File: src/rtl/alu_pkg.sv
// ============================================================================
// Module   : alu_pkg
// Purpose  : Shared ALU control codes, funct codes, ALUOp classes and the
//            mul/div engine state type for the MIPS-32 ALU control block.
// Revision : 1.0 - initial release
// ============================================================================
`default_nettype none

package alu_pkg;

  localparam logic [3:0] ALU_AND  = 4'b0000;
  localparam logic [3:0] ALU_OR   = 4'b0001;
  localparam logic [3:0] ALU_ADD  = 4'b0010;
  localparam logic [3:0] ALU_XOR  = 4'b0011;
  localparam logic [3:0] ALU_SUB  = 4'b0110;
  localparam logic [3:0] ALU_SLT  = 4'b0111;
  localparam logic [3:0] ALU_SLTU = 4'b1000;
  localparam logic [3:0] ALU_NOR  = 4'b1100;

  localparam logic [5:0] FUNCT_ADD   = 6'b100000;
  localparam logic [5:0] FUNCT_ADDU  = 6'b100001;
  localparam logic [5:0] FUNCT_SUB   = 6'b100010;
  localparam logic [5:0] FUNCT_SUBU  = 6'b100011;
  localparam logic [5:0] FUNCT_AND   = 6'b100100;
  localparam logic [5:0] FUNCT_OR    = 6'b100101;
  localparam logic [5:0] FUNCT_XOR   = 6'b100110;
  localparam logic [5:0] FUNCT_NOR   = 6'b100111;
  localparam logic [5:0] FUNCT_SLT   = 6'b101010;
  localparam logic [5:0] FUNCT_SLTU  = 6'b101011;
  localparam logic [5:0] FUNCT_MFHI  = 6'b010000;
  localparam logic [5:0] FUNCT_MTHI  = 6'b010001;
  localparam logic [5:0] FUNCT_MFLO  = 6'b010010;
  localparam logic [5:0] FUNCT_MTLO  = 6'b010011;
  localparam logic [5:0] FUNCT_MULT  = 6'b011000;
  localparam logic [5:0] FUNCT_MULTU = 6'b011001;
  localparam logic [5:0] FUNCT_DIV   = 6'b011010;
  localparam logic [5:0] FUNCT_DIVU  = 6'b011011;

  localparam logic [1:0] ALUOP_ADD   = 2'b00;
  localparam logic [1:0] ALUOP_SUB   = 2'b01;
  localparam logic [1:0] ALUOP_RTYPE = 2'b10;
  localparam logic [1:0] ALUOP_OR    = 2'b11;

  typedef enum logic [1:0] {
    IDLE  = 2'd0,
    ITER  = 2'd1,
    FIXUP = 2'd2
  } md_state_t;

endpackage

`default_nettype wire

File: src/rtl/alu_ctrl_decode.sv
// ============================================================================
// Module   : alu_ctrl_decode
// Purpose  : Combinational ALUOp/Funct decode into the 4-bit ALU control code
//            plus HI/LO-class instruction flags for the mul/div engine.
// Revision : 1.0 - initial release
// ============================================================================
`default_nettype none

module alu_ctrl_decode
  import alu_pkg::*;
(
  input  logic [1:0] ALUOp,
  input  logic [5:0] Funct,
  output logic [3:0] ALUControl,
  output logic       illegal_funct,
  output logic       md_class,
  output logic       md_start,
  output logic       md_is_mul,
  output logic       md_signed,
  output logic       op_mfhi,
  output logic       op_mflo,
  output logic       op_mthi,
  output logic       op_mtlo
);

  always_comb begin
    ALUControl    = ALU_ADD;
    illegal_funct = 1'b0;
    md_class      = 1'b0;
    md_start      = 1'b0;
    md_is_mul     = 1'b0;
    md_signed     = 1'b0;
    op_mfhi       = 1'b0;
    op_mflo       = 1'b0;
    op_mthi       = 1'b0;
    op_mtlo       = 1'b0;
    case (ALUOp)
      ALUOP_ADD: ALUControl = ALU_ADD;
      ALUOP_SUB: ALUControl = ALU_SUB;
      ALUOP_OR:  ALUControl = ALU_OR;
      default: begin
        case (Funct)
          FUNCT_ADD, FUNCT_ADDU: ALUControl = ALU_ADD;
          FUNCT_SUB, FUNCT_SUBU: ALUControl = ALU_SUB;
          FUNCT_AND:             ALUControl = ALU_AND;
          FUNCT_OR:              ALUControl = ALU_OR;
          FUNCT_XOR:             ALUControl = ALU_XOR;
          FUNCT_NOR:             ALUControl = ALU_NOR;
          FUNCT_SLT:             ALUControl = ALU_SLT;
          FUNCT_SLTU:            ALUControl = ALU_SLTU;
          FUNCT_MULT, FUNCT_MULTU, FUNCT_DIV, FUNCT_DIVU: begin
            md_class  = 1'b1;
            md_start  = 1'b1;
            md_is_mul = (Funct == FUNCT_MULT) || (Funct == FUNCT_MULTU);
            md_signed = (Funct == FUNCT_MULT) || (Funct == FUNCT_DIV);
          end
          FUNCT_MFHI: begin md_class = 1'b1; op_mfhi = 1'b1; end
          FUNCT_MFLO: begin md_class = 1'b1; op_mflo = 1'b1; end
          FUNCT_MTHI: begin md_class = 1'b1; op_mthi = 1'b1; end
          FUNCT_MTLO: begin md_class = 1'b1; op_mtlo = 1'b1; end
          default:    illegal_funct = 1'b1;
        endcase
      end
    endcase
  end

endmodule

`default_nettype wire

File: src/rtl/alu_decoder_muldiv.sv
// ============================================================================
// Module   : alu_decoder_muldiv
// Purpose  : MIPS-32 ALU control decode with an iterative radix-2 mul/div
//            engine, HI/LO registers and HI/LO hazard stall.
//            Optional: MULDIV_EARLY_TERM_EN ends a multiply once the
//            remaining multiplier bits are zero.
// Revision : 1.0 - initial release
// ============================================================================
`default_nettype none

module alu_decoder_muldiv
  import alu_pkg::*;
#(
  parameter int WIDTH = 32,
  parameter int CNT_W = $clog2(WIDTH) + 1
) (
  input  logic             clk,
  input  logic             rst,
  input  logic             instr_valid,
  input  logic [1:0]       ALUOp,
  input  logic [5:0]       Funct,
  input  logic [WIDTH-1:0] src_a,
  input  logic [WIDTH-1:0] src_b,
  output logic [3:0]       ALUControl,
  output logic             illegal_funct,
  output logic             hilo_rd,
  output logic [WIDTH-1:0] hilo_rdata,
  output logic             stall,
  output logic             busy,
  output logic             done
);

  localparam logic [CNT_W-1:0] C_LAST = CNT_W'(WIDTH - 1);

  logic w_md_class, w_md_start, w_md_mul, w_md_signed;
  logic w_mfhi, w_mflo, w_mthi, w_mtlo;

  alu_ctrl_decode u_decode (
    .ALUOp         (ALUOp),
    .Funct         (Funct),
    .ALUControl    (ALUControl),
    .illegal_funct (illegal_funct),
    .md_class      (w_md_class),
    .md_start      (w_md_start),
    .md_is_mul     (w_md_mul),
    .md_signed     (w_md_signed),
    .op_mfhi       (w_mfhi),
    .op_mflo       (w_mflo),
    .op_mthi       (w_mthi),
    .op_mtlo       (w_mtlo)
  );

  md_state_t          r_state, w_next;
  logic [CNT_W-1:0]   r_count;
  logic [2*WIDTH-1:0] r_acc;    // product, or {remainder, quotient} when dividing
  logic [2*WIDTH-1:0] r_mcand;
  logic [WIDTH-1:0]   r_opb;    // shifting multiplier, or static divisor
  logic [WIDTH-1:0]   r_hi, r_lo;
  logic               r_is_mul, r_sign_a, r_sign_b, r_bzero, r_busy, r_done;

  logic               w_idle, w_accept, w_wr_hi, w_wr_lo;
  logic               w_neg_a, w_neg_b;
  logic [WIDTH-1:0]   w_mag_a, w_mag_b;
  logic [2*WIDTH-1:0] w_prod_next, w_prod_fix;
  logic [WIDTH:0]     w_shift, w_diff;
  logic [WIDTH-1:0]   w_quo, w_rem, w_quo_fix, w_rem_fix;

  assign w_idle   = (r_state == IDLE);
  assign w_accept = instr_valid & w_md_start & w_idle;
  assign w_wr_hi  = instr_valid & w_mthi & w_idle;
  assign w_wr_lo  = instr_valid & w_mtlo & w_idle;

  assign stall      = instr_valid & w_md_class & (r_busy | ~w_idle);
  assign hilo_rd    = instr_valid & (w_mfhi | w_mflo);
  assign hilo_rdata = w_mfhi ? r_hi : r_lo;
  assign busy       = r_busy;
  assign done       = r_done;

  assign w_neg_a = w_md_signed & src_a[WIDTH-1];
  assign w_neg_b = w_md_signed & src_b[WIDTH-1];
  assign w_mag_a = w_neg_a ? -src_a : src_a;
  assign w_mag_b = w_neg_b ? -src_b : src_b;

  assign w_prod_next = r_acc + (r_opb[0] ? r_mcand : '0);
  // Remainder stays below the divisor, so one extra bit covers the shift.
  assign w_shift     = {r_acc[2*WIDTH-1:WIDTH], r_acc[WIDTH-1]};
  assign w_diff      = w_shift - {1'b0, r_opb};

  assign w_quo      = r_acc[WIDTH-1:0];
  assign w_rem      = r_acc[2*WIDTH-1:WIDTH];
  assign w_prod_fix = (r_sign_a ^ r_sign_b) ? -r_acc : r_acc;
  assign w_quo_fix  = (r_sign_a ^ r_sign_b) ? -w_quo : w_quo;
  assign w_rem_fix  = r_sign_a ? -w_rem : w_rem;

  always_ff @(posedge clk or posedge rst) begin
    if (rst) r_state <= IDLE;
    else     r_state <= w_next;
  end

  always_comb begin
    w_next = r_state;
    case (r_state)
      IDLE: if (w_accept) w_next = ITER;
      ITER: begin
        if (r_count == C_LAST) w_next = FIXUP;
`ifdef MULDIV_EARLY_TERM_EN
        else if (r_is_mul && (r_opb[WIDTH-1:1] == '0)) w_next = FIXUP;
`endif
      end
      FIXUP:   w_next = IDLE;
      default: w_next = IDLE;
    endcase
  end

  always_ff @(posedge clk or posedge rst) begin
    if (rst) begin
      r_count  <= '0;
      r_acc    <= '0;
      r_mcand  <= '0;
      r_opb    <= '0;
      r_hi     <= '0;
      r_lo     <= '0;
      r_is_mul <= 1'b0;
      r_sign_a <= 1'b0;
      r_sign_b <= 1'b0;
      r_bzero  <= 1'b0;
      r_busy   <= 1'b0;
      r_done   <= 1'b0;
    end else begin
      r_done <= 1'b0;
      case (r_state)
        IDLE: begin
          if (w_accept) begin
            r_is_mul <= w_md_mul;
            r_sign_a <= w_neg_a;
            r_sign_b <= w_neg_b;
            r_bzero  <= (src_b == '0);
            r_acc    <= w_md_mul ? '0 : {{WIDTH{1'b0}}, w_mag_a};
            r_mcand  <= {{WIDTH{1'b0}}, w_mag_a};
            r_opb    <= w_mag_b;
            r_count  <= '0;
            r_busy   <= 1'b1;
          end
          if (w_wr_hi) r_hi <= src_a;
          if (w_wr_lo) r_lo <= src_a;
        end
        ITER: begin
          r_count <= r_count + CNT_W'(1);
          if (r_is_mul) begin
            r_acc   <= w_prod_next;
            r_mcand <= r_mcand << 1;
            r_opb   <= r_opb >> 1;
          end else if (!w_diff[WIDTH]) begin
            r_acc <= {w_diff[WIDTH-1:0], r_acc[WIDTH-2:0], 1'b1};
          end else begin
            r_acc <= {w_shift[WIDTH-1:0], r_acc[WIDTH-2:0], 1'b0};
          end
        end
        FIXUP: begin
          if (r_is_mul) begin
            {r_hi, r_lo} <= w_prod_fix;
          end else begin
            r_lo <= r_bzero ? '1 : w_quo_fix;
            r_hi <= w_rem_fix;
          end
          r_busy <= 1'b0;
          r_done <= 1'b1;
        end
        default: ;
      endcase
    end
  end

endmodule

`default_nettype wire

File: config.mk
export PLATFORM = ihp-sg13g2
export DESIGN_NAME = alu_decoder_muldiv
export DESIGN_NICKNAME = d
export VERILOG_FILES = /design/src/rtl/alu_pkg.sv /design/src/rtl/alu_ctrl_decode.sv /design/src/rtl/alu_decoder_muldiv.sv
export SDC_FILE = /design/constraint.sdc
export NUM_CORES = 1
export LEC_CHECK = 0
export ABC_AREA = 0
export BUFFER_PORTS_ARGS = -buffer_cell sg13g2_buf_4
export CORE_ASPECT_RATIO = 1.1
export CORE_MARGIN = 24
export CORE_UTILIZATION = 40
export DETAILED_ROUTE_END_ITERATION = 10
export PLACE_DENSITY = 0.56
export SLEW_MARGIN = 15
export SYNTH_ARGS = -nofsm -noshare
export SYNTH_HDL_FRONTEND = slang
export SYNTH_HIERARCHICAL = 1
export SYNTH_SLANG_ARGS = --single-unit
File: constraint.sdc
create_clock -name clk -period 8 [get_ports clk]
set_input_delay 1.2 -clock clk [delete_from_list [all_inputs] [get_ports clk]]
set_output_delay 1.2 -clock clk [all_outputs]
set_load 0.02 [all_outputs]
After elaboration in Yosys (flattened, before gate mapping)
Index checks and enable logic that the tools add are counted.
Widths: inputs -> output; s select.
- bits in registers: 238
- bits of input ports: 75
- output and inout bits: 41
- word-level logic and storage cells: 136
- add/sub/neg operators: 8
- eq/ne operators: 28
- muxes and demuxes: 53
- bitwise operators: 15
- reductions and logical operators: 19
- operators by type and width (cell ; number):
    $mux 64 ; 7
    $mux 32 ; 13
    $pmux 64 s2 ; 2
    $pmux 32 s2 ; 3
    $neg 32->32 ; 4
    $add 64x64->64 ; 1
    $neg 64->64 ; 1
    $eq 6x6->1 const B ; 10
    $eq 6x5->1 const B ; 9
    $sub 33x32->33 ; 1
    $logic_not 32->1 ; 1
    $pmux 4 s7 ; 1
    $mux 1 ; 20
    $reduce_or 18->1 ; 1
    $pmux 4 s3 ; 1
    $pmux 6 s2 ; 1
    $reduce_and 2->1 ; 6
    $and 1x1->1 ; 11
    $reduce_or 8->1 ; 1
    $add 6x1->6 const B ; 1
    $mux 6 ; 1
    $ne 2x1->1 const B ; 3
    $eq 2x1->1 const B ; 2
    $eq 2x2->1 const B ; 2
    other kinds (14) ; 20

Logic depth before layout (Yosys ltp)
Gate-level depths: netlist (run 1).
- depth in word-level cells: 9
- gate-level depth with buffers: 21
- mapped depth without buffers: 15

Hierarchy
The synthesis (run 1) kept the hierarchy.
- by module, submodules not included (module ; times used ; cells each ; area each (um2) ; sequential area each (um2)):
    alu_decoder_muldiv ; 1 ; 3284 ; 40875.7 ; 11659.3
    alu_ctrl_decode ; 1 ; 42 ; 402.8 ; 0.0

Worst setup path before layout (run 1)
OpenSTA, ideal clock, no wires.
- path kind: input to register
- start point: in src_a[1]
- end point: reg r_acc[31]
- setup time: 0.127 ns
- arrival time: 3.352 ns
- data required time: 7.873 ns
- path slack: 4.521 ns
- cell stages on the path: 19
- buffers on the path: 4
- path through: buf_8 nor4_2 nand4_1 nor4_2 nand3b_1 buf_4 or4_1 buf_4 nor4_2 and2_1 buf_8 nand3_1 nor3_2 nand2b_2 or2_2 or3_2 a21oi_2 nand2b_1 a22oi_1
- cells in the longest elaborated chain, start to end: 5
- ends and longest elaborated chain (item ; line ; text):
    start, declared ; alu_decoder_muldiv.sv:22 ; input logic [WIDTH-1:0] src_a,
    $neg 32->32 ; alu_decoder_muldiv.sv:81 ; assign w_mag_a = w_neg_a ? -src_a : src_a;
    $mux 32 ; alu_decoder_muldiv.sv:81 ;
    $mux 32 ; alu_decoder_muldiv.sv:138 ; r_acc <= w_md_mul ? '0 : {{WIDTH{1'b0}}, w_mag_a};
    $mux 64 ; alu_decoder_muldiv.sv:133 ; if (w_accept) begin
    $pmux 64 s2 ; alu_decoder_muldiv.sv:131 ; case (r_state)
    end signal, assigned ; alu_decoder_muldiv.sv:138 ;
    end signal, assigned ; alu_decoder_muldiv.sv:150 ; r_acc <= w_prod_next;
    end signal, assigned ; alu_decoder_muldiv.sv:154 ; r_acc <= {w_diff[WIDTH-1:0], r_acc[WIDTH-2:0], 1'b1};
    end, declared ; alu_decoder_muldiv.sv:55 ; logic [2*WIDTH-1:0] r_acc;
No other way between the ends. The select of a mux whose other input is x is not followed.
A chain may end at the register's enable or synchronous reset.

Worst setup path after layout (run 1)
- start point: in ALUOp[0]
- end point: out hilo_rdata[26]
- cells in the longest elaborated chain, start to end: 4
- elaborated cells on any way between the ends: 6
- those cells by class: 2 x eq/ne; 2 x mux; 2 x reduce/logical
- ends and longest elaborated chain (item ; line ; text):
    start, declared ; alu_decoder_muldiv.sv:20 ; input logic [1:0] ALUOp,
    $eq 2x1->1 (tied with other cells) ; alu_ctrl_decode.sv:37 ; case (ALUOp)
    $reduce_or 3->1 (no source line) (*) ; n/a ;
    $mux 1 (*) ; alu_ctrl_decode.sv:37 ;
    net w_mfhi ; alu_decoder_muldiv.sv:36 ; logic w_mfhi, w_mflo, w_mthi, w_mtlo;
    $mux 32 (*) ; alu_decoder_muldiv.sv:75 ; assign hilo_rdata = w_mfhi ? r_hi : r_lo;
    end, declared ; alu_decoder_muldiv.sv:27 ; output logic [WIDTH-1:0] hilo_rdata,
Mark *: on every way through the listed nets, which the timed path passes. The rest lies on a longest branch.

==> metrics.md, run 1 <==
| Metric | Value |
|---|---|
| Outcome | `finished, final reports clean` |
| Final instance area | `about 0.044 sq mm` |
| Setup WS post-layout | `just under 4 ns` |
| CTS clk-pin slew, worst paths | `0.02 ns` |
| Mapped Cells | `3,326` |
| Tcrit/Tclk final | `between 50% and 60%` |
| Vias in the first global route | `about 23,000` |
| Hold Crit Endpoint | `r_opb[15]` |
| Synth Flop Type | `dfrbpq_1` |
| Synth Net Count | `between 3,000 and 4,000` |
| Endpoints failing setup | `0` |
| RSZ-0062 raised after global routing | `false` |
| Layout area overhead | `6.51%` |
| Pre-CTS WS | `3.87 ns` |
| Core Region | `0.102 sq mm` |
| Distinct cells, synth | `39` |
| CTS tree | `done` |
| Cts hold-fix bufs | `0` |
| Gr usage total | `under 10%` |
| RR Startpoint | `r_opb[0]` |
| Total of max-cap violations | `0` |
| Mapped cell area | `just over 0.04 sq mm` |
| DP HPWL | `86.7 mm` |
| Share of layout cells above drive strength 1 | `between 5 and 6%` |
| Hold Path Depth | `2` |
| Drt initial violations | `~1,300` |
| Hold WC Path Type | `flop to flop` |
| Slew HR | `74.2%` |
| WL Metal2 | `51.6 mm` |
| Hold_ws | `slightly below 0.3 ns` |
| R2r setup slk | `4.30 ns` |
| DR pass1 iterations | `5` |
| Residual DRC count | `0` |
| Leak | `between 3000 and 4000 nW` |
| Setup Total Neg Slack | `0 ns` |
| Diode count | `0` |
| CP endpoint kind | `primary output` |
| Final wirelength | `~110 mm` |
| WL/cell | `slightly above 30 microns` |
| Cell Area, Placed | `0.0421 sq mm` |
| Crit path arrival time | `2.92 ns` |
| Post-route antenna net violation count | `0` |
| Power Dens Cells | `~150 mW/mm^2` |
| Worst-margin pin slew | `between 0.6 and 0.7 ns` |
| Placed cells | `3,374` |
| CP max FO | `8` |
| Die area | `about 0.14 sq mm` |
| Number of synthesized register bits | `about 240` |
| Final Max Tran Viols | `0` |
| Yosys warnings | `4` |
| Post-CTS Resized | `0` |
| Worst EP required | `6.80 ns` |
| Finished Layout Cells | `3,416` |
| Metal3 Wirelength | `49.3 mm` |
| Htree depth | `3` |
| Crit path kind | `input pin to primary output` |
| Initial Util | `approximately two fifths` |
| I/O Buffers | `roughly 120` |
| Clk buf depth | `3` |
| Worst VDD drop | `between 5 and 6 mV` |
| Clock Sinks | `238` |
| Grt total ovfl | `0` |
| Initial antenna violation count | `0` |
| CTS Buf Count | `39` |
| Fin. Hold Viols | `0` |
| Largest net degree at the start of global routing | `9` |
| Reg2Reg Capture Point | `r_acc[39]` |
| Via/cell ratio | `~6.8` |
| R2R cell count | `20` |
| Routed vias | `between 20,000 and 25,000` |
| IO Count | `about 120` |
| GPL Wtd Cong | `between 0.5 and 0.6` |
| Tap cell count | `0` |
| Layout Nets | `3,490` |
| Latest clock arrival within the worst-skew pair | `between 0.2 and 0.3 ns` |
| Max-fanout violation count | `0` |
| CTS root buffer | `buf_16` |
| Die X | `354 microns` |
| Setup Fix Bufs, Post-CTS | `0` |
| Vert. Die Dim | `385 microns` |
| First-pass GRT wire length | `around 160 mm` |
| Final setup skew | `a little under 0.007 ns` |
| Hold path startpoint | `r_opb[15]` |
| Site Rows | `between 80 and 90` |
| Max frequency | `approximately 0.24 GHz` |
| Setup crit start kind | `input pin` |
| Metal4 wire length | `around 5.3 mm` |
| Sequential share of the synthesized area | `28.2%` |
| Average cell area after synthesis | `12.4 sq um` |
| Crit path time final | `~4 ns` |
-- placed cells by master, fill, tap and decap left out, types with 5 or more instances in the layout --
cell / netlist / routed
a21o_1: 45 / 45
a21oi_1: 256 / 256
a221oi_1: 64 / 64
a22oi_1: 170 / 170
and2_1: 58 / 58
and3_1: 15 / 15
and4_1: 5 / 5
buf_1: 363 / 369
buf_16: 0 / 41
buf_4: 18 / 115
dfrbpq_1: 238 / 238
inv_1: 154 / 154
mux2_1: 94 / 94
nand2_1: 324 / 324
nand2b_1: 50 / 50
nand3_1: 92 / 92
nand3b_1: 15 / 15
nand4_1: 30 / 30
nor2_1: 311 / 311
nor2b_1: 115 / 115
nor3_1: 57 / 57
nor4_1: 15 / 15
nor4_2: 12 / 12
o21ai_1: 420 / 420
or2_1: 32 / 32
or4_1: 9 / 9
xnor2_1: 197 / 197
xor2_1: 91 / 91
-- how the worst max path moves through the flow --
stage                     startpoint              to  slack [ns]  cells past startpoint
after floorplan                  rst            busy        2.57                      1
after global placement      ALUOp[0]  hilo_rdata[20]        3.94                      9
after global routing        ALUOp[0]  hilo_rdata[26]        3.74                      9
final                       ALUOp[0]  hilo_rdata[26]        3.88                      9
after CTS                   ALUOp[0]  hilo_rdata[19]        3.87                      9
after detailed placement    ALUOp[0]  hilo_rdata[19]        3.87                      9
-- power breakdown --
group	switching, mW	total, mW	internal [mW]
registers	0.306	2.37	2.07
clock network	0.403	1.15	0.747
logic	1.98	3.27	1.29
-- worst max-delay path, cell delays in order --
cell and delay [ns]:
buf_4 0.07, nand2b_2 0.12, nor4_2 0.19, and3_1 0.33, buf_1 0.24, buf_1 0.22
buf_1 0.23, mux2_1 0.22, buf_4 0.09
-- final cells by class --
class | count | area [sq um]
timing repair buffer | 484 | 4350
inverter | 155 | 846
fill | 6457 | 57900
multi-input combinational | 2497 | 25300
sequential | 238 | 11700
clock buffer | 41 | 1860
clock inverter | 1 | 7.26
-- metal layers --
| layer | share of wire [%] | up-vias | GRT usage [%] |
|---|---|---|---|
| Metal5 | 0.019 | - | 0 |
| Metal4 | 5.0 | 4 | 0.463 |
| Metal3 | 46 | 753 | 16.5 |
| Metal2 | 49 | 10800 | 23.7 |
| Metal1 | - | 11600 | - |
-- per-stage QoR --
stage,power [mW],util (%)
after global routing,7.24,43.2
after detailed placement,5.60,41.3
after floorplan,4.86,-
final,6.80,43.2
after CTS,6.76,43.2
after global placement,5.55,41.3
-- sequential cells by signal, indices dropped and copies added (netlist names) --
name / count
r_hi: 32
r_sign_b: 1
done: 1
r_state: 2
r_sign_a: 1
r_bzero: 1
busy: 1
r_count: 6
r_is_mul: 1
r_acc: 64
r_opb: 32
r_mcand: 64
r_lo: 32
-- synthesized netlist by cell type (2+ instances only) --
cell type	number	area [sq um]
a22oi_1	170	1840
nor2b_1	115	1040
or3_1	4	50.8
or2_1	32	290
or4_1	9	131
dfrbpq_1	238	11700
buf_2	46	417
nor3_2	2	32.7
xor2_1	91	1320
inv_1	154	838
and2_1	58	526
nor2_1	311	2260
nor4_1	15	163
buf_8	9	212
or2_2	3	32.7
buf_4	18	261
nor3_1	57	517
o21ai_1	420	3810
nand3b_1	15	191
xnor2_1	197	2860
a21oi_1	256	2320
nand2_1	324	2350
and3_1	15	191
a221oi_1	64	929
nor4_2	12	261
a21o_1	45	572
nand2b_1	50	454
nand4_1	30	327
nand3_1	92	835
buf_1	363	2630
nand2b_2	4	58.1
a21oi_2	3	43.5
mux2_1	94	1710
and4_1	5	72.6
-- cells by family (layout without fill, tap and decap cells) --
kind of cell	after synthesis	after routing	share of synthesized area (%)
muxes	95	95	4.18
and+or+nand+nor	1156	1156	23.8
xor gates and xnor gates	288	288	10.1
DFF	238	238	28.2
buffers and inverters	591	681	10.6
AOI/OAI and AO/OA	958	958	23.1
Note: power is estimated with default switching activity, not from simulation.
==> run 2: changes to the inputs <==
- clock period: 8 -> 3.9 ns (I/O delays scaled with it)
==> run 2 against run 1 <==
Power up 110%. Critical path depth up 8. Worst setup slack worse by 3.3 ns. Non-clock buffer count up 3. Hold slack worse by 0.0072 ns. Sequential share of layout area about the same. Count of clock-buffer cells in the layout unchanged. Wire length up 2.0%. Flip-flop and latch count unchanged. Clock skew about the same. Die area unchanged. Critical path type is now flop to flop. Highest routed layer unchanged.
==> metrics.md, run 2 (synthesis gave the netlist of run 1 again) <==
| Metric | Value |
|---|---|
| Gr usage total | `10.1%` |
| Routed vias | `23,300` |
| Final wirelength | `~110 mm` |
| Power Total | `14.0 mW` |
| Vert. Die Dim | `385 microns` |
| Cts hold-fix bufs | `0` |
| Multi-input logic area | `around 0.025 sq mm` |
| Initial antenna violation count | `0` |
| Most common cell after layout, fill and taps aside | `o21ai_1` |
| GPL Wtd Cong | `between 0.5 and 0.6` |
| Drt initial violations | `between 1,500 and 2,000` |
| Final Util | `between 40 and 50%` |
| Outcome | `finished, final reports clean` |
| Clock power share | `approximately 17%` |
| CP max FO | `8` |
| Layout area overhead | `6.63%` |
| Critical path's top delay family | `compound AO/OA/AOI/OAI gates` |
| Clk buf depth | `3` |
| Largest net degree at the start of global routing | `9` |
| Share of layout cells above drive strength 1 | `between 5 and 6%` |
| Register area | `0.0117 sq mm` |
| Leak | `between 3000 and 4000 nW` |
| RSZ-0062 raised after global routing | `false` |
| DR pass1 iterations | `6` |
| Hold WC Path Type | `flop to flop` |
| DP HPWL | `just under 90 mm` |
| Worst EP required | `between 4 and 5 ns` |
| Power Dens Cells | `around 320 mW/mm^2` |
| Crit path arrival time | `approximately 3.4 ns` |
| CP endpoint kind | `flop` |
| Endpoints failing setup | `0` |
| Fillers | `approximately 6,500` |
| Diode count | `0` |
| Site Rows | `88` |
| Setup crit start kind | `flop` |
| WL Metal2 | `between 50 and 60 mm` |
| Latest clock arrival within the worst-skew pair | `0.28 ns` |
| Tcrit/Tclk final | `84.5%` |
| WP buf/inv | `2` |
| CTS root buffer | `buf_16` |
| Psw | `approximately 5.6 mW` |
| WL/cell | `roughly 32 microns` |
| Fin. Hold Viols | `0` |
| Grt total ovfl | `0` |
| Metal4 wire length | `4.99 mm` |
| Hold_ws | `slightly below 0.3 ns` |
| IO Count | `116` |
| Initial Util | `40.5%` |
| Final Max Tran Viols | `0` |
| I/O Buffers | `115` |
| Crit path kind | `flop to flop` |
| Post-CTS Resized | `0` |
| Core Region | `slightly above 0.1 sq mm` |
| CTS Buf Count | `39` |
| Switching Share | `slightly below 40%` |
| Worst VDD drop | `between 6 and 7 mV` |
| Setup Total Neg Slack | `0 ns` |
| Worst path max stage delay | `about 0.30 ns` |
| Post-route antenna net violation count | `0` |
| Slowest stage cell, crit path | `o21ai_1` |
| Setup Fix Bufs, Post-CTS | `0` |
| Layout Nets | `3,493` |
| CTS clk-pin slew, worst paths | `~0.030 ns` |
| Metal3 Wirelength | `50.2 mm` |
| Most frequent cells in the layout | `o21ai_1, buf_1, nand2_1` |
| Max frequency | `~0.30 GHz` |
| Final setup skew | `0.00669 ns` |
| Power Internal | `between 8 and 9 mW` |
| Vias in the first global route | `roughly 23,000` |
| Critical path cell sequence | `buf_1 > buf_1 > nand2_1 > xnor2_1 > nor2b_1 > and2_1 > and2_1 > nand3_1 > a21oi_1 > o21ai_1 > a21oi_1 > a22oi_1 > o21ai_1 > mux2_1 > a221oi_1 > mux2_1 > o21ai_1` |
| Tap cell count | `0` |
| First-pass GRT wire length | `between 150 and 200 mm` |
| Most used cell, CP | `o21ai_1` |
| Htree depth | `3` |
| Comb pwr share | `between 40% and 50%` |
| CTS tree | `done` |
| Total of max-cap violations | `0` |
| Worst-margin pin slew | `between 0.7 and 0.8 ns` |
| Clock Sinks | `about 240` |
| Max-fanout violation count | `0` |
| Via/cell ratio | `6.81` |
| Largest regs | `r_acc (64), r_mcand (64)` |
| Crit path time final | `approximately 3.3 ns` |
| Slew HR | `roughly 69%` |
| Die X | `354 microns` |
| Sequential share of power | `between 30% and 40%` |
| Residual DRC count | `0` |
| Die area | `0.136 sq mm` |
-- run 2: changes by cell type in the layout (fill, tap and decap cells not counted), sizes merged --
cell / previous run / this run
buf: 525 / 528
-- run 2: metal layers --
layer	global-route usage, %	vias to the layer above	part of all wire, %
Metal5	0	-	0.20
Metal4	0.207	11	4.6
Metal3	16.7	789	46
Metal2	24.4	10900	49
Metal1	-	11600	-
-- run 2: cell type report --
cell class	count	share of cell area (%)
multi-input cells	2497	57.4
clock inverters	1	0.0165
inverters	155	1.92
repair buffers	487	9.98
clock buffers	41	4.22
flip-flops and latches	238	26.5
-- run 2: stage by stage --
step           area [sq um]  setup slack [ns]  instances
2_1_floorplan         41300              1.04       3326
3_3_place_gp          42200             0.625       3377
3_5_place_dp          42200             0.577       3377
4_1_cts               44000             0.642       3419
5_1_grt               44000             0.295       3419
6_report              44000             0.606       3419
-- run 2: power groups by stage --
stage / sequential (mW) / combinational [mW] / clock, mW
6_report: 4.90 / 6.74 / 2.37
5_1_grt: 4.99 / 7.44 / 2.48
4_1_cts: 4.89 / 6.64 / 2.38
3_5_place_dp: 4.91 / 6.61 / 0
3_3_place_gp: 4.89 / 6.53 / 0
2_1_floorplan: 4.37 / 5.57 / 0
-- run 2: worst paths after layout --
path                               to  depth (start not counted)  slack, ns       start
max in group asynchronous     r_hi[6]                          6       2.31         rst
hold reg to reg            r_count[3]                          2       0.29  r_count[3]
hold / removal             r_count[3]                          2       0.29  r_count[3]
setup reg to reg            r_acc[60]                         17       0.61    r_opb[0]
min in group asynchronous   r_opb[27]                          2       0.61         rst
setup / recovery            r_acc[60]                         17       0.61    r_opb[0]
-- run 2: worst reg2reg max path: cells and delay by family, from the launching register on --
family                    cells  stage delay (ns)
buffers and inverters         2             0.46
and+or+nand+nor               5             0.75
DFF                           1             0.27
xor gates and xnor gates      1             0.17
AOI/OAI and AO/OA             7             1.14
muxes                         2             0.37
